$ cat config.mk
export PLATFORM = asap7
export DESIGN_NAME = key_schedule_sequencer
export DESIGN_NICKNAME = d
export VERILOG_FILES = /design/src/rtl/key_schedule_sequencer.sv
export SDC_FILE = /design/constraint.sdc
export NUM_CORES = 1
export LEC_CHECK = 0
export ABC_AREA = 1
export BUFFER_PORTS_ARGS = -buffer_cell BUFx4_ASAP7_75t_R
export CAP_MARGIN = 0
export CORE_MARGIN = 1
export CORE_UTILIZATION = 51
export CORNER = BC
export CTS_CLUSTER_SIZE = 20
export DETAILED_ROUTE_END_ITERATION = 6
export GPL_ROUTABILITY_DRIVEN = 0
export PLACE_DENSITY = 0.73
export SETUP_SLACK_MARGIN = 2.0
export SYNTH_ARGS = -nofsm -noshare
export SYNTH_HDL_FRONTEND = slang
export SYNTH_HIERARCHICAL = 1
export SYNTH_MINIMUM_KEEP_SIZE = 0
export SYNTH_SLANG_ARGS = --single-unit
$ cat constraint.sdc
# times in ps, capacitances in fF
create_clock -name clk -period 290 [get_ports clk]
set_input_delay 14.5 -clock clk [delete_from_list [all_inputs] [get_ports clk]]
set_output_delay 14.5 -clock clk [all_outputs]
set_load 1 [all_outputs]
$ cat src/rtl/key_schedule_sequencer.sv
// Iterative DES key schedule: one PC-1 / rotate / PC-2 datapath that emits
// the 16 round subkeys one per valid/ready handshake, in encrypt (K1..K16)
// or decrypt (K16..K1) order.

module permuted_choice_1 (
    input  logic [63:0] key,
    output logic [55:0] cd
);
    // DES bit n (1-based, MSB first) lives at key[64-n]
    localparam int unsigned PC1_TAB [56] = '{
        57, 49, 41, 33, 25, 17,  9,
         1, 58, 50, 42, 34, 26, 18,
        10,  2, 59, 51, 43, 35, 27,
        19, 11,  3, 60, 52, 44, 36,
        63, 55, 47, 39, 31, 23, 15,
         7, 62, 54, 46, 38, 30, 22,
        14,  6, 61, 53, 45, 37, 29,
        21, 13,  5, 28, 20, 12,  4
    };

    // Parity bits (DES bits 8,16,...,64) are dropped by PC-1
    logic unused_parity;
    assign unused_parity = ^{key[56], key[48], key[40], key[32],
                             key[24], key[16], key[8],  key[0]};

    // Bit-select permutation of the key into C0/D0
    always_comb begin
        cd = '0;
        for (int unsigned i = 0; i < 56; i++) begin
            cd[6'(55 - i)] = key[6'(64 - PC1_TAB[i])];
        end
    end
endmodule

module permuted_choice_2 (
    input  logic [55:0] cd,
    output logic [47:0] subkey
);
    localparam int unsigned PC2_TAB [48] = '{
        14, 17, 11, 24,  1,  5,
         3, 28, 15,  6, 21, 10,
        23, 19, 12,  4, 26,  8,
        16,  7, 27, 20, 13,  2,
        41, 52, 31, 37, 47, 55,
        30, 40, 51, 45, 33, 48,
        44, 49, 39, 56, 34, 53,
        46, 42, 50, 36, 29, 32
    };

    // PC-2 discards CD bits 9,18,22,25,35,38,43,54
    logic unused_drop;
    assign unused_drop = ^{cd[47], cd[38], cd[34], cd[31],
                           cd[21], cd[18], cd[13], cd[2]};

    // Bit-select compression of C/D into the 48-bit subkey
    always_comb begin
        subkey = '0;
        for (int unsigned i = 0; i < 48; i++) begin
            subkey[6'(47 - i)] = cd[6'(56 - PC2_TAB[i])];
        end
    end
endmodule

module key_schedule_sequencer #(
    parameter logic [15:0] SHIFT2_MASK = 16'h7EFC
) (
    input  logic        clk,
    input  logic        reset,
    input  logic [63:0] key,
    input  logic        decrypt,
    input  logic        start,
    output logic [47:0] subkey,
    output logic        subkey_valid,
    input  logic        subkey_ready,
    output logic [3:0]  round,
    output logic        busy,
    output logic        done
);
    typedef enum logic {IDLE, RUN} state_t;

    state_t      state, state_n;
    logic [55:0] cd, cd_n, pc1_cd;
    logic [47:0] pc2_key, subkey_n;
    logic        dir, dir_n;
    logic        valid_n, busy_n, done_n;
    logic [3:0]  round_n;
    logic        accept, handshake;

    function automatic logic [55:0] rotl(input logic [55:0] v, input logic two);
        logic [27:0] c, d;
        c = v[55:28];
        d = v[27:0];
        return two ? {c[25:0], c[27:26], d[25:0], d[27:26]}
                   : {c[26:0], c[27],    d[26:0], d[27]};
    endfunction

    function automatic logic [55:0] rotr(input logic [55:0] v, input logic two);
        logic [27:0] c, d;
        c = v[55:28];
        d = v[27:0];
        return two ? {c[1:0], c[27:2], d[1:0], d[27:2]}
                   : {c[0],   c[27:1], d[0],   d[27:1]};
    endfunction

    permuted_choice_1 u_pc1 (.key(key),  .cd(pc1_cd));
    permuted_choice_2 u_pc2 (.cd(cd_n),  .subkey(pc2_key));

    assign accept    = (state == IDLE) && start;
    assign handshake = (state == RUN) && subkey_ready;

    // Next C/D: kept apart from the FSM block so PC-2 sees the new halves
    // without forming a combinational loop through one process.
    always_comb begin
        cd_n  = cd;
        dir_n = dir;
        if (accept) begin
            dir_n = decrypt;
            cd_n  = decrypt ? pc1_cd : rotl(pc1_cd, SHIFT2_MASK[0]);
        end else if (handshake && round != 4'd15) begin
            cd_n = dir ? rotr(cd, SHIFT2_MASK[4'd15 - round])
                       : rotl(cd, SHIFT2_MASK[round + 4'd1]);
        end
    end

    // FSM next state and registered-output next values
    always_comb begin
        state_n  = state;
        subkey_n = subkey;
        valid_n  = subkey_valid;
        round_n  = round;
        busy_n   = busy;
        done_n   = 1'b0;
        case (state)
            IDLE: begin
                if (start) begin
                    state_n  = RUN;
                    subkey_n = pc2_key;
                    valid_n  = 1'b1;
                    round_n  = '0;
                    busy_n   = 1'b1;
                end
            end
            RUN: begin
                if (subkey_ready) begin
                    if (round == 4'd15) begin
                        state_n = IDLE;
                        valid_n = 1'b0;
                        round_n = '0;
                        busy_n  = 1'b0;
                        done_n  = 1'b1;
                    end else begin
                        subkey_n = pc2_key;
                        round_n  = round + 4'd1;
                    end
                end
            end
            default: state_n = IDLE;
        endcase
    end

    // State, C/D and output registers with synchronous reset
    always_ff @(posedge clk) begin
        if (reset) begin
            state        <= IDLE;
            cd           <= '0;
            dir          <= 1'b0;
            subkey       <= '0;
            subkey_valid <= 1'b0;
            round        <= '0;
            busy         <= 1'b0;
            done         <= 1'b0;
        end else begin
            state        <= state_n;
            cd           <= cd_n;
            dir          <= dir_n;
            subkey       <= subkey_n;
            subkey_valid <= valid_n;
            round        <= round_n;
            busy         <= busy_n;
            done         <= done_n;
        end
    end
endmodule

$ cat asap7_excerpts/config.mk
# Some lines of asap7/config.mk
# The design's config.mk overrides what is set with ?=.
export DONT_USE_CELLS          = *x1p*_ASAP7* *xp*_ASAP7*
export DONT_USE_CELLS          += SDF* ICG*
export PLACE_DENSITY ?= 0.60
export MIN_ROUTING_LAYER       ?= M2
export MIN_CLK_ROUTING_LAYER   ?= M4
export MAX_ROUTING_LAYER       ?= M7
$ cat asap7_excerpts/tech.lef
# Some lines of asap7/lef/asap7_tech_1x_201209.lef
LAYER M1
  TYPE ROUTING ;
  DIRECTION VERTICAL ;
  PITCH 0.036 ;
  WIDTH 0.018 ;
END M1
LAYER M2
  TYPE ROUTING ;
  DIRECTION HORIZONTAL ;
  WIDTH 0.018 ;
  PITCH 0.045 0.036 ;
END M2
LAYER M3
  TYPE ROUTING ;
  DIRECTION VERTICAL ;
  PITCH 0.036 ;
  WIDTH 0.018 ;
END M3
LAYER M4
  TYPE ROUTING ;
  DIRECTION HORIZONTAL ;
  PITCH 0.048 ;
  WIDTH 0.024 ;
END M4
LAYER M5
  TYPE ROUTING ;
  DIRECTION VERTICAL ;
  PITCH 0.048 ;
  WIDTH 0.024 ;
END M5
LAYER M6
  TYPE ROUTING ;
  DIRECTION HORIZONTAL ;
  PITCH 0.064 ;
  WIDTH 0.032 ;
END M6
LAYER M7
  TYPE ROUTING ;
  DIRECTION VERTICAL ;
  PITCH 0.064 ;
  WIDTH 0.032 ;
  TYPE ROUTING ;
  DIRECTION VERTICAL ;
END M7
# Some lines of asap7/lef/asap7sc7p5t_28_R_1x_220121a.lef
SITE asap7sc7p5t
  CLASS CORE ;
  SIZE 0.054 BY 0.270 ;
END asap7sc7p5t
$ cat asap7_excerpts/setRC.tcl
# Some lines of asap7/setRC.tcl
# Resistance in kohm and capacitance in fF, per um of wire. Final timing uses extracted values instead.
set_layer_rc -layer M2 -resistance 4.62311E-02 -capacitance 1.84542E-01
set_layer_rc -layer M3 -resistance 3.63251E-02 -capacitance 1.53955E-01
set_layer_rc -layer M4 -resistance 2.03083E-02 -capacitance 1.89434E-01
set_layer_rc -layer M5 -resistance 1.93005E-02 -capacitance 1.71593E-01
set_layer_rc -layer M6 -resistance 1.18619E-02 -capacitance 1.76146E-01
set_layer_rc -layer M7 -resistance 1.25311E-02 -capacitance 1.47030E-01
set_wire_rc -signal -resistance 3.23151E-02 -capacitance 1.73323E-01
set_wire_rc -clock -resistance 5.13971E-02 -capacitance 1.44549E-01
$ cat asap7_excerpts/cells.lib
/* Parts of the Liberty data used for synthesis and timing (excerpt, values as in the source).
   Cells: for some kinds of gate, the type with the most total area after synthesis of the first
   run. Some cells of the worst setup path after synthesis of the first run are included. Delay
   tables are given for some arcs of that path, cut to the rows and columns near its slews and
   loads. Further tables are examples, with their first few index points only. All files have the
   units and conditions of the first. Everything else is left out. */
/* asap7/lib/NLDM/asap7sc7p5t_AO_RVT_FF_nldm_211120.lib.gz */
library (asap7sc7p5t_AO_RVT_FF_nldm_211120) {
  delay_model : table_lookup;
  capacitive_load_unit (1,ff);
  leakage_power_unit : "1pW";
  time_unit : "1ps";
  voltage_unit : "1V";
  nom_temperature : 0;
  nom_voltage : 0.77;
  operating_conditions (PVT_0P77V_0C) {
    process : 1;
    temperature : 0;
    voltage : 0.77;
  }
  power_lut_template (power_template_7x7_x1) {
    variable_1 : input_transition_time;
    variable_2 : total_output_net_capacitance;
  }
  cell (AOI21x1_ASAP7_75t_R) {
    area : 0.11664;
    leakage_power () {
      value : 80.7926;
    }
    pin (Y) {
      direction : output;
      function : "(!A1 * !B) + (!A2 * !B)";
      internal_power () {
        related_pin : "B";
        when : "(!A1 * !A2)";
        rise_power (power_template_7x7_x1) {
          index_1 ("5, 10");
          index_2 ("0.36, 0.72");
          values ( \
            "0.3248, 0.329582", \
            "0.319334, 0.321987" \
          );
        }
      }
    }
    pin (A1) {
      direction : input;
      capacitance : 1.23979;
      rise_capacitance : 1.22328;
      fall_capacitance : 1.23979;
    }
    pin (A2) {
      direction : input;
      capacitance : 1.08977;
      rise_capacitance : 1.08884;
      fall_capacitance : 1.08977;
    }
    pin (B) {
      direction : input;
      capacitance : 1.24162;
      rise_capacitance : 1.24162;
      fall_capacitance : 1.23913;
    }
  }
}
/* asap7/lib/NLDM/asap7sc7p5t_INVBUF_RVT_FF_nldm_220122.lib.gz */
library (asap7sc7p5t_INVBUF_RVT_FF_nldm_211120) {
  lu_table_template (delay_template_7x7_x1) {
    variable_1 : input_net_transition;
    variable_2 : total_output_net_capacitance;
  }
  cell (BUFx2_ASAP7_75t_R) {
    area : 0.0729;
    leakage_power () {
      value : 86.9786;
    }
    pin (Y) {
      direction : output;
      function : "A";
      timing () {
        related_pin : "A";
        timing_sense : positive_unate;
        timing_type : combinational;
        cell_rise (delay_template_7x7_x1) {
          index_1 ("5, 10, 20");
          index_2 ("1.44, 2.88, 5.76");
          values ( \
            "12.833, 15.1458, 19.2469", \
            "14.375, 16.6819, 20.7855", \
            "17.1077, 19.4002, 23.4934" \
          );
        }
      }
    }
    pin (A) {
      direction : input;
      capacitance : 0.577042;
      rise_capacitance : 0.577042;
      fall_capacitance : 0.576706;
    }
  }
}
/* asap7/lib/NLDM/asap7sc7p5t_OA_RVT_FF_nldm_211120.lib.gz */
library (asap7sc7p5t_OA_RVT_FF_nldm_211120) {
  lu_table_template (delay_template_7x7_x1) {
    variable_1 : input_net_transition;
    variable_2 : total_output_net_capacitance;
  }
  cell (OA21x2_ASAP7_75t_R) {
    area : 0.10206;
    leakage_power () {
      value : 118.393;
    }
    pin (Y) {
      direction : output;
      function : "(A1 * B) + (A2 * B)";
      timing () {
        related_pin : "A1";
        timing_sense : positive_unate;
        timing_type : combinational;
        cell_rise (delay_template_7x7_x1) {
          index_1 ("5, 10, 20, 40");
          index_2 ("1.44, 2.88");
          values ( \
            "15.7801, 18.3333", \
            "17.2546, 19.8084", \
            "20.0816, 22.6091", \
            "24.225, 26.8158" \
          );
        }
      }
    }
    pin (A1) {
      direction : input;
      capacitance : 0.618357;
      rise_capacitance : 0.61012;
      fall_capacitance : 0.618357;
    }
    pin (A2) {
      direction : input;
      capacitance : 0.64849;
      rise_capacitance : 0.64849;
      fall_capacitance : 0.648421;
    }
    pin (B) {
      direction : input;
      capacitance : 0.636321;
      rise_capacitance : 0.636321;
      fall_capacitance : 0.629252;
    }
  }
}
/* asap7/lib/NLDM/asap7sc7p5t_SIMPLE_RVT_FF_nldm_211120.lib.gz */
library (asap7sc7p5t_SIMPLE_RVT_FF_nldm_250407) {
  lu_table_template (delay_template_7x7) {
    variable_1 : input_net_transition;
    variable_2 : total_output_net_capacitance;
  }
  cell (NAND2x1_ASAP7_75t_R) {
    area : 0.08748;
    pin (Y) {
      direction : output;
      function : "(!A) + (!B)";
      timing () {
        related_pin : "B";
        timing_sense : negative_unate;
        timing_type : combinational;
        cell_rise (delay_template_7x7) {
          index_1 ("10, 20, 40");
          index_2 ("0.72, 1.44");
          values ( \
            "7.80387, 9.91639", \
            "10.0462, 12.84", \
            "13.3297, 16.99" \
          );
        }
      }
    }
    pin (A) {
      direction : input;
      capacitance : 1.07898;
      rise_capacitance : 1.07898;
      fall_capacitance : 1.04531;
    }
    pin (B) {
      direction : input;
      capacitance : 1.08055;
      rise_capacitance : 1.07894;
      fall_capacitance : 1.08055;
    }
  }
  cell (NOR2x2_ASAP7_75t_R) {
    area : 0.1458;
    pin (Y) {
      direction : output;
      function : "(!A * !B)";
      timing () {
        related_pin : "B";
        timing_sense : negative_unate;
        timing_type : combinational;
        cell_fall (delay_template_7x7) {
          index_1 ("40, 80");
          index_2 ("2.88, 5.76");
          values ( \
            "14.6501, 20.1329", \
            "18.793, 26.023" \
          );
        }
      }
    }
    pin (A) {
      direction : input;
      capacitance : 2.10831;
      rise_capacitance : 2.03878;
      fall_capacitance : 2.10831;
    }
    pin (B) {
      direction : input;
      capacitance : 2.22658;
      rise_capacitance : 2.22658;
      fall_capacitance : 2.22236;
    }
  }
}
/* asap7/lib/NLDM/asap7sc7p5t_SEQ_RVT_FF_nldm_220123.lib */
library (asap7sc7p5t_SEQ_RVT_FF_nldm_220123) {
  lu_table_template (delay_template_7x7) {
    variable_1 : input_net_transition;
    variable_2 : total_output_net_capacitance;
  }
  power_lut_template (passive_power_template_7x1) {
    variable_1 : input_transition_time;
  }
  cell (DFFHQNx1_ASAP7_75t_R) {
    area : 0.2916;
    leakage_power () {
      value : 150.698;
    }
    pin (QN) {
      direction : output;
      function : "IQN";
      timing () {
        related_pin : "CLK";
        timing_sense : non_unate;
        timing_type : rising_edge;
        cell_rise (delay_template_7x7) {
          index_1 ("5, 10");
          index_2 ("2.88, 5.76, 11.52");
          values ( \
            "42.5329, 51.6495, 67.6078", \
            "44.0722, 53.2093, 69.1807" \
          );
        }
      }
    }
    pin (CLK) {
      direction : input;
      capacitance : 0.52201;
      rise_capacitance : 0.517449;
      fall_capacitance : 0.52201;
      internal_power () {
        when : "(!D * !QN)";
        fall_power (passive_power_template_7x1) {
          index_1 ("5, 10");
          values ( \
            "0.729938, 0.724046" \
          );
        }
      }
    }
    pin (D) {
      direction : input;
      capacitance : 0.62135;
      rise_capacitance : 0.62135;
      fall_capacitance : 0.619256;
    }
    ff (IQN,IQNN) {
      clocked_on : "CLK";
      next_state : "!D";
    }
  }
}
### The excerpt's cells in the synthesized netlist of the first run

Cells by type
* DFFHQNx1: count 112, total area 32.659 µm²
* AOI21x1: count 273, total area 31.843 µm²
* OA21x2: count 166, total area 16.942 µm²
* BUFx2: count 166, total area 12.101 µm²
* NAND2x1: count 59, total area 5.161 µm²
* NOR2x2: count 2, total area 0.292 µm²
* types not in the excerpt (17): count 334, total area 32.324 µm²
* all cells: count 1112, total area 131.322 µm²

### Cell delays on the worst setup path before layout of the first run

No wires, ideal clock.

* path type: flip-flop to flip-flop
* launch clock arrival: 0.0 ps

Arc by arc
* DFFHQNx1: timing arc CLK->QN, edges rise->rise, input transition 0.0 ps, load 6.16 fF, arc delay 51.2 ps
* NOR2x2: timing arc B->Y, edges rise->fall, input transition 44.2 ps, load 3.31 fF, arc delay 15.9 ps
* NAND2x2: timing arc B->Y, edges fall->rise, input transition 18.5 ps, load 3.06 fF, arc delay 12.8 ps
* OA21x2: timing arc A1->Y, edges rise->rise, input transition 14.9 ps, load 0.69 fF, arc delay 17.3 ps
* BUFx3: timing arc A->Y, edges rise->rise, input transition 7.3 ps, load 3.89 fF, arc delay 15.0 ps
* BUFx4f: timing arc A->Y, edges rise->rise, input transition 11.1 ps, load 11.44 fF, arc delay 20.5 ps
* BUFx3: timing arc A->Y, edges rise->rise, input transition 20.2 ps, load 13.78 fF, arc delay 27.7 ps
* OAI21x1: timing arc B->Y, edges rise->fall, input transition 30.6 ps, load 2.17 fF, arc delay 15.4 ps
* NAND2x1: timing arc B->Y, edges fall->rise, input transition 19.3 ps, load 0.58 fF, arc delay 9.3 ps
* BUFx2: timing arc A->Y, edges rise->rise, input transition 11.7 ps, load 0.61 fF, arc delay 13.5 ps
* OA21x2: timing arc A1->Y, edges rise->rise, input transition 5.4 ps, load 0.62 fF, arc delay 14.4 ps

* arrival: 213.1 ps
* required time: 274.9 ps
* slack: 61.8 ps

==> results.sh, run 1 <==
export IMPL_fin_worst_skew_ps=4.69
export IMPL_p_int_mw=1.00
export IMPL_core_area_um2=249
export IMPL_fp_dieH_um=18.0
export IMPL_ir_drop_mv=3.82
export IMPL_rsz0062_at_grt="no"
export IMPL_cp_arrival_ps=302
export IMPL_setup_tns_ps=0
export IMPL_design_area_um2=140
export IMPL_pwr_share_comb_pct=36.4
export IMPL_initial_core_util_pct=52.4
export IMPL_placed_cells=1166
export IMPL_antenna_cells=0
export IMPL_numCtsBuffers=9
export IMPL_post_cts_repair_setup_buffers=0
export IMPL_worstMarginPinSlew_ps=136
export IMPL_pre_cts_slack_ps=45.4
export IMPL_clock_latency_ps=53
export IMPL_worstHoldPathType="in -> reg"
export IMPL_fin_ws_ps=39.1
export IMPL_via_count=9085
export IMPL_reg2reg_from="round[0]$_SDFFE_PP0P_"
export IMPL_critPathCaptureType="flop"
export IMPL_max_clock_path_buffers=2
export IMPL_cts_tree="built"
export IMPL_status="complete, no violations"
export IMPL_dp_hpwl_mm=1.88
export IMPL_final_antenna_net_count=0
export IMPL_setup_viol=0
export IMPL_netlist_instances=1104
export IMPL_drtIter0Drc=185
export IMPL_p_sw_mw=0.582
export IMPL_worst_r2r_cell_count=8
export IMPL_cp_max_fo=28
export IMPL_max_cap_violations=0
export IMPL_clock_root_buffer="BUFx4"
export IMPL_clock_sinks=112
export IMPL_crit_type="reg -> reg"
export IMPL_p_leak_nw=83.1
export IMPL_die_x_um=18.0
export IMPL_routed_wl_mm=2.54
export IMPL_routedWlPerCell_um=2.04
export IMPL_final_nets=1190
export IMPL_powerDensity_mw_per_mm2=11300
export IMPL_cts_htree_levels=3
export IMPL_fp_row_count=58
export IMPL_startpoint="round[0]$_SDFFE_PP0P_"
export IMPL_hold_viol=0
export IMPL_fmax_mhz=3990
export IMPL_finalMaxSlewViolations=0
export IMPL_p_clk_share_pct=21.2
export IMPL_place_area_um2=134
export IMPL_syn_cell_area_um2=131
export IMPL_dr_pass1_iters=4
export IMPL_crit_end="subkey[43]$_SDFFE_PP0P_"
export IMPL_yosys_warnings=34
export IMPL_power_switching_share_pct=36.7
export IMPL_grt_max_degree=58
export IMPL_maxSlewHeadroom_pct=57.6
export IMPL_syn_to_final_growth_pct=7.53
export IMPL_finalCritPeriodShare_pct=86.5
export IMPL_clk_pin_slew_ps=27
export IMPL_cts_resized=0
export IMPL_route_detailed_drc=0
export IMPL_pin_count=124
export IMPL_die_area_um2=324
export IMPL_reg2reg_to="subkey[43]$_SDFFE_PP0P_"
export IMPL_cp_start_kind="flop"
export IMPL_seqPwrFrac_pct=42.4
export IMPL_cp_required_ps=341
export IMPL_grt_pass1_wl_mm=4.15
export IMPL_vias_per_cell=7.31
export IMPL_hold_start="key[21]"
export IMPL_grt_pass1_vias=8398
export IMPL_grt_util_all_layers_pct=9.66
export IMPL_period_needed_ps=251
export IMPL_syn_avg_cell_area_um2=0.118
export IMPL_finalPower_mw=1.58
export IMPL_ff2ff_setup_slack_ps=39
export IMPL_globalRouteOverflowTotal=0
export IMPL_synth_nets=1173
export IMPL_timing_hold_ws_ps=5.74
export IMPL_post_route_util_pct=56.3
export IMPL_instances_no_fill=1242
export IMPL_portBuffers=115
export IMPL_drive_gt1_share_pct=35.5
export IMPL_postCtsHoldBufs=60
-- layer usage --
metal  track usage, %  wire, um  vias to the layer above
M1                  -         -                     3659
M4               2.09       233                       69
M7                  0         0                        -
M6                  0         0                        0
M5               2.57        83                        0
M3               16.1      1070                      472
M2               26.9      1150                     4885
-- layout by cell type (no fill, tap or decap), types with 2 or more instances in the layout --
cell / count
NOR2x2: 3
NAND2x2: 2
AO21x1: 2
AND2x2: 5
AOI21x1: 273
NAND3x1: 56
NAND2x1: 50
BUFx2: 60
NOR2x1: 2
OAI21x1: 115
BUFx3: 12
BUFx4: 124
DFFHQNx1: 111
BUFx6f: 16
INVx5: 2
INVx1: 114
OA211x2: 2
OA21x2: 166
-- flip-flops by register name, summed over array words and instances, names as in the netlist --
| register | cells |
|---|---|
| cd | 56 |
| dir | 1 |
| round | 4 |
| state | 1 |
| done | 1 |
| subkey | 48 |
| busy | 1 |
-- how the worst min path moves through the flow --
stage	end	slack [ps]	cells past startpoint
global placement	state$_SDFF_PP0_	43	2
floorplan	state$_SDFF_PP0_	25	1
CTS	cd[38]$_SDFF_PP0_	4	5
finish	cd[38]$_SDFF_PP0_	6	5
detailed placement	state$_SDFF_PP0_	43	2
global route	cd[21]$_SDFF_PP0_	3	5
-- critical path, cell delays in order (launching register included) --
cell      delay, ps
DFFHQNx1         59
NAND2x1          23
OAI21x1          15
BUFx3            42
NAND3x1          33
AOI21x1          11
OAI21x1          18
NAND2x1          10
OA21x2           17
-- power by group through the flow --
stage               logic [mW]  clock network [mW]  registers, mW
floorplan                0.501                   0          0.691
global placement         0.557                   0          0.694
detailed placement       0.560                   0          0.695
CTS                      0.578               0.338          0.673
global route             0.604               0.355          0.675
finish                   0.576               0.336          0.672
-- layout make-up --
type | count | area [um2]
Clock inverter | 6 | 1.14
Timing Repair Buffer | 203 | 19.5
Multi-Input combinational cell | 679 | 77.6
Clock buffer | 10 | 1.04
Sequential cell | 112 | 32.7
Inverter | 116 | 5.12
Fill cell | 1347 | 109
Tap cell | 116 | 3.38
Power figures use the tool's default switching activity.
==> run 2: changes to the inputs <==
REMOVE_ABC_BUFFERS = 1   (was default)
==> results.sh, run 2 (synthesized netlist as in run 1, its figures left out) <==
export IMPL_powerDensity_mw_per_mm2=11200
export IMPL_antenna_cells=0
export IMPL_wl_m3_mm=1.25
export IMPL_die_area_um2=324
export IMPL_routed_wl_mm=2.47
export IMPL_whs_path_depth=4
export IMPL_cp_arrival_ps=308
export IMPL_max_clock_path_buffers=2
export IMPL_grt_pass1_wl_mm=4.08
export IMPL_final_cell_mix="AOI21x1 (273), OA21x2 (166), BUFx4 (124)"
export IMPL_worst_r2r_cell_count=8
export IMPL_initial_core_util_pct=52.4
export IMPL_cp_required_ps=333
export IMPL_numCtsBuffers=9
export IMPL_clock_sinks=112
export IMPL_rsz0062_at_grt="no"
export IMPL_dr_pass1_iters=6
export IMPL_dp_hpwl_mm=1.77
export IMPL_crit_type="reg -> reg"
export IMPL_core_area_um2=249
export IMPL_reg2reg_from="round[2]$_SDFFE_PP0P_"
export IMPL_final_antenna_net_count=0
export IMPL_via_count=9188
export IMPL_portBuffers=115
export IMPL_status="complete, no violations"
export IMPL_grt_pass1_vias=8759
export IMPL_finalMaxSlewViolations=0
export IMPL_p_leak_nw=84.4
export IMPL_clock_latency_ps=52
export IMPL_hold_viol=0
export IMPL_die_x_um=18.0
export IMPL_routedWlPerCell_um=1.98
export IMPL_ir_drop_mv=4.12
export IMPL_syn_to_final_growth_pct=7.84
export IMPL_worstMarginPinSlew_ps=125
export IMPL_finalCritPeriodShare_pct=91.3
export IMPL_pre_cts_slack_ps=43.8
export IMPL_final_common_cell="AOI21x1"
export IMPL_worstHoldPathType="in -> reg"
export IMPL_critPathCaptureType="flop"
export IMPL_fp_dieH_um=18.0
export IMPL_vias_per_cell=7.38
export IMPL_pin_count=124
export IMPL_grt_util_all_layers_pct=9.42
export IMPL_place_area_um2=135
export IMPL_fmax_mhz=3780
export IMPL_grt_max_degree=70
export IMPL_max_cap_violations=0
export IMPL_wl_m4_um=182
export IMPL_ff2ff_setup_slack_ps=25
export IMPL_reg_top3="cd (56), subkey (48), round (4)"
export IMPL_drive_gt1_share_pct=35.7
export IMPL_wl_m2_um=978
export IMPL_top_register="cd"
export IMPL_post_route_util_pct=56.5
export IMPL_reg2reg_to="subkey[25]$_SDFFE_PP0P_"
export IMPL_fin_ws_ps=25.1
export IMPL_setup_viol=0
export IMPL_instances_no_fill=1245
export IMPL_route_detailed_drc=0
export IMPL_globalRouteOverflowTotal=0
export IMPL_cts_resized=0
export IMPL_largest_reg_flops=56
export IMPL_design_area_um2=141
export IMPL_period_needed_ps=265
export IMPL_cts_tree="built"
export IMPL_fin_worst_skew_ps=4.07
export IMPL_hold_start="decrypt"
export IMPL_clk_pin_slew_ps=24
export IMPL_cp_start_kind="flop"
export IMPL_drtIter0Drc=144
export IMPL_min_to="cd[4]$_SDFF_PP0_"
export IMPL_fp_row_count=58
export IMPL_final_nets=1193
export IMPL_placed_cells=1169
export IMPL_cp_max_fo=69
export IMPL_clock_root_buffer="BUFx4"
export IMPL_maxSlewHeadroom_pct=60.9
export IMPL_cts_htree_levels=3
-- run 2: power breakdown --
part           total, mW  switching [mW]  internal (mW)
Sequential         0.672          0.0269          0.645
Clock              0.326           0.206          0.120
Combinational      0.576           0.320          0.256
-- run 2: per-layer routing --
layer	vias up	global-route usage [%]	part of all wire [%]
M1	3665	-	-
M2	5040	21.9	40
M3	414	19.7	51
M4	69	2.20	7.4
M5	0	1.82	2.3
M6	0	0	0
M7	-	0	0
-- run 2: area by class of cell --
| cell class | count | area, um2 |
|---|---|---|
| Inverter | 116 | 5.12 |
| Tap cell | 116 | 3.38 |
| Multi-Input combinational cell | 679 | 77.6 |
| Sequential cell | 112 | 32.7 |
| Timing Repair Buffer | 206 | 20.4 |
| Clock buffer | 12 | 1.34 |
| Fill cell | 1366 | 109 |
| Clock inverter | 4 | 0.321 |
-- run 2: worst max path at each step --
| stage | start | end | slack, ps | cells past startpoint |
|---|---|---|---|---|
| 2_1_floorplan | dir$_SDFFE_PP0P_ | subkey[0]$_SDFFE_PP0P_ | -353 | 5 |
| 3_5_place_dp | round[2]$_SDFFE_PP0P_ | subkey[20]$_SDFFE_PP0P_ | 44 | 8 |
| 4_1_cts | round[2]$_SDFFE_PP0P_ | subkey[20]$_SDFFE_PP0P_ | 45 | 8 |
| 6_report | round[2]$_SDFFE_PP0P_ | subkey[25]$_SDFFE_PP0P_ | 25 | 8 |
| 5_1_grt | round[2]$_SDFFE_PP0P_ | subkey[25]$_SDFFE_PP0P_ | 15 | 8 |
| 3_3_place_gp | round[2]$_SDFFE_PP0P_ | subkey[2]$_SDFFE_PP0P_ | 47 | 8 |
-- run 2: worst max-delay path, cell delays in order (launching register included) --
cell and delay (ps):
DFFHQNx1 57, NOR2x2 19, NAND2x2 11, OA21x2 30, NOR2x2 19, BUFx24 26
AOI21x1 21, NAND2x1 15, OA21x2 18
-- run 2: stage by stage --
step	hold WS [ps]	total power, mW	TNS (ps)
6_report	3.58	1.57	0
5_1_grt	2.31	1.62	0
4_1_cts	1.56	1.58	0
3_5_place_dp	43.0	1.25	0
3_3_place_gp	42.9	1.25	0
2_1_floorplan	9.23	1.12	-35924
-- run 2: repair_timing --
action / 4_1_cts / 5_1_grt
endpoints found under the hold margin: 58 / 0
hold buffers: 60 / 0
setup buffers: 0 / 0
==> run 3: changes to the inputs <==
GPL_ROUTABILITY_DRIVEN = default   (was 0)
SYNTH_HIERARCHICAL = default   (was 1)
SYNTH_MINIMUM_KEEP_SIZE = default   (was 0)
==> results.sh, run 3 <==
export IMPL_status="complete, no violations"
export IMPL_cp_max_fo=37
export IMPL_synth_comb_area_leader="compound AO/OA/AOI/OAI gates"
export IMPL_via_count=8592
export IMPL_fin_ws_ps=27.9
export IMPL_async_flop_share_pct=0
export IMPL_ys_flop_type="DFFHQNx1"
export IMPL_seqPwrFrac_pct=41.9
export IMPL_pwr_share_comb_pct=36.6
export IMPL_drive_gt1_share_pct=27.1
export IMPL_reg2reg_from="round[1]$_SDFFE_PP0P_"
export IMPL_max_clock_path_buffers=2
export IMPL_synth_most_common_cell="AOI21x1"
export IMPL_cp_arrival_ps=301
export IMPL_drtIter0Drc=98
export IMPL_cts_tree="built"
export IMPL_period_needed_ps=262
export IMPL_clk_pin_slew_ps=24
export IMPL_yosysSeqAreaShare_pct=27.9
export IMPL_hold_start="subkey_ready"
export IMPL_die_area_um2=295
export IMPL_netlist_instances=992
export IMPL_clock_root_buffer="BUFx4"
export IMPL_ff2ff_setup_slack_ps=28
export IMPL_p_sw_mw=0.562
export IMPL_dr_pass1_iters=2
export IMPL_post_synth_xor_area_fraction_pct=0
export IMPL_rsz0062_at_grt="no"
export IMPL_synth_cell_types=19
export IMPL_power_switching_share_pct=35.4
export IMPL_final_common_cell="AOI21x1"
export IMPL_final_antenna_net_count=0
export IMPL_vias_per_cell=7.00
export IMPL_grt_pass1_vias=8266
export IMPL_p_leak_nw=78.8
export IMPL_post_route_util_pct=59.8
export IMPL_final_cell_mix="AOI21x1 (246), NAND2x1 (170), INVx1 (125)"
export IMPL_finalCritPeriodShare_pct=90.4
export IMPL_yosys_area_share_simple_pct=21.9
export IMPL_top_register="cd"
export IMPL_max_cap_violations=0
export IMPL_dp_hpwl_mm=1.70
export IMPL_cp_required_ps=328
export IMPL_routed_wl_mm=2.35
export IMPL_synth_compound_area_share_pct=40.2
export IMPL_grt_util_all_layers_pct=9.78
export IMPL_worstMarginPinSlew_ps=141
export IMPL_final_nets=1181
export IMPL_ys_top_cells_by_count="AOI21x1 (246), NAND2x1 (170), INVx1 (126)"
export IMPL_portBuffers=115
export IMPL_yosys_top_cells_area="DFFHQNx1 (28%), AOI21x1 (24%), NAND2x1 (13%)"
export IMPL_post_cts_repair_setup_buffers=0
export IMPL_largest_reg_flops=56
export IMPL_cts_htree_levels=3
export IMPL_route_detailed_drc=0
export IMPL_finalMaxSlewViolations=0
export IMPL_cts_resized=0
export IMPL_grt_pass1_wl_mm=3.88
export IMPL_globalRouteOverflowTotal=0
export IMPL_yosys_warnings=1
export IMPL_syn_to_final_growth_pct=14.5
export IMPL_reg_top3="cd (56), subkey (48), round (4)"
export IMPL_synthAdderAreaFrac_pct=0
export IMPL_gp_congestion=0.546
export IMPL_pre_cts_slack_ps=43.3
export IMPL_reg2reg_to="cd[13]$_SDFFE_PP0P_"
export IMPL_syn_avg_cell_area_um2=0.118
export IMPL_min_to="done$_SDFF_PP0_"
export IMPL_p_clk_share_pct=21.5
export IMPL_ir_drop_mv=3.26
export IMPL_die_x_um=17.2
export IMPL_cp_start_kind="flop"
export IMPL_p_int_mw=1.03
export IMPL_fp_dieH_um=17.2
export IMPL_initial_core_util_pct=52.2
export IMPL_pin_count=124
export IMPL_hold_viol=0
export IMPL_crit_type="reg -> reg"
export IMPL_whs_path_depth=4
export IMPL_core_area_um2=225
export IMPL_clock_sinks=112
export IMPL_routedWlPerCell_um=1.92
export IMPL_fin_worst_skew_ps=4.66
export IMPL_fmax_mhz=3820
export IMPL_synth_area_leader_cell="DFFHQNx1"
export IMPL_worst_r2r_cell_count=7
export IMPL_worstHoldPathType="in -> reg"
export IMPL_critPathCaptureType="flop"
export IMPL_setup_viol=0
export IMPL_ys_ff_latch=112
export IMPL_grt_max_degree=55
export IMPL_fp_row_count=55
export IMPL_maxSlewHeadroom_pct=55.9
export IMPL_syn_cell_area_um2=117
export IMPL_powerDensity_mw_per_mm2=11800
export IMPL_clock_latency_ps=52
export IMPL_antenna_cells=0
export IMPL_numCtsBuffers=9
export IMPL_synth_top_area_share_pct=27.9
-- run 3: layout make-up --
| cell class | instances | area [um2] |
|---|---|---|
| fillers | 1302 | 90.3 |
| multi-input cells | 676 | 72.9 |
| flip-flops and latches | 112 | 32.7 |
| repair buffers | 184 | 17.8 |
| inverters | 129 | 5.73 |
| well taps | 110 | 3.21 |
| clock buffers | 15 | 1.76 |
| clock inverters | 1 | 0.0729 |
-- run 3: how the worst max path moves through the flow --
stage                          start                 endpoint  slack [ps]  cells past startpoint
6_report       round[1]$_SDFFE_PP0P_      cd[13]$_SDFFE_PP0P_          28                      7
3_5_place_dp   round[1]$_SDFFE_PP0P_      cd[13]$_SDFFE_PP0P_          43                      7
4_1_cts        round[1]$_SDFFE_PP0P_      cd[13]$_SDFFE_PP0P_          39                      7
3_3_place_gp   round[1]$_SDFFE_PP0P_      cd[38]$_SDFFE_PP0P_          44                      7
2_1_floorplan       dir$_SDFFE_PP0P_  subkey[36]$_SDFFE_PP0P_        -388                      4
5_1_grt        round[1]$_SDFFE_PP0P_      cd[13]$_SDFFE_PP0P_          25                      7
-- run 3: cell families (layout without fill, tap and decap cells) --
family	Yosys count	after routing
buffers and inverters	204	329
AND/OR/NAND/NOR	252	252
flip-flops	112	112
AO/OA/AOI/OAI	424	424
-- run 3: per-layer routing --
| metal | GRT usage (%) | wire (um) | vias up |
|---|---|---|---|
| M7 | 0 | 0 | - |
| M6 | 0 | 0 | 0 |
| M5 | 1.99 | 49 | 0 |
| M4 | 2.22 | 180 | 56 |
| M3 | 19.7 | 1150 | 371 |
| M2 | 23.5 | 977 | 4672 |
| M1 | - | - | 3493 |
-- run 3: power by group through the flow --
stage                     clock [mW]  sequential (mW)  combinational [mW]
final                          0.342            0.667               0.581
after global routing           0.360            0.670               0.607
after CTS                      0.345            0.667               0.582
after detailed placement           0            0.690               0.568
after global placement             0            0.689               0.565
after floorplan                    0            0.697               0.456
-- run 3: repair_timing --
| item | in CTS | in global routing |
|---|---|---|
| setup endpoints to repair | 0 | 0 |
| hold endpoints to repair | 83 | 1 |
| hold buffers | 42 | 1 |
-- run 3: through the flow --
stage          hold WS [ps]  instance area, um2  TNS, ps  total power, mW  cells
2_1_floorplan          9.23                 111   -32865             1.15    917
3_3_place_gp           43.4                 129        0             1.25   1168
3_5_place_dp           43.4                 129        0             1.26   1168
4_1_cts               0.114                 134        0             1.59   1226
5_1_grt              0.0828                 134        0             1.64   1227
6_report               2.00                 134        0             1.59   1227
-- run 3: worst max-delay path, cell delays in order (launching register included) --
cell,delay [ps]
DFFHQNx1,56
NOR2x1,21
NAND2x2,14
OAI21x1,16
BUFx6f,25
INVx1,65
OAI21x1,19
AOI21x1,11
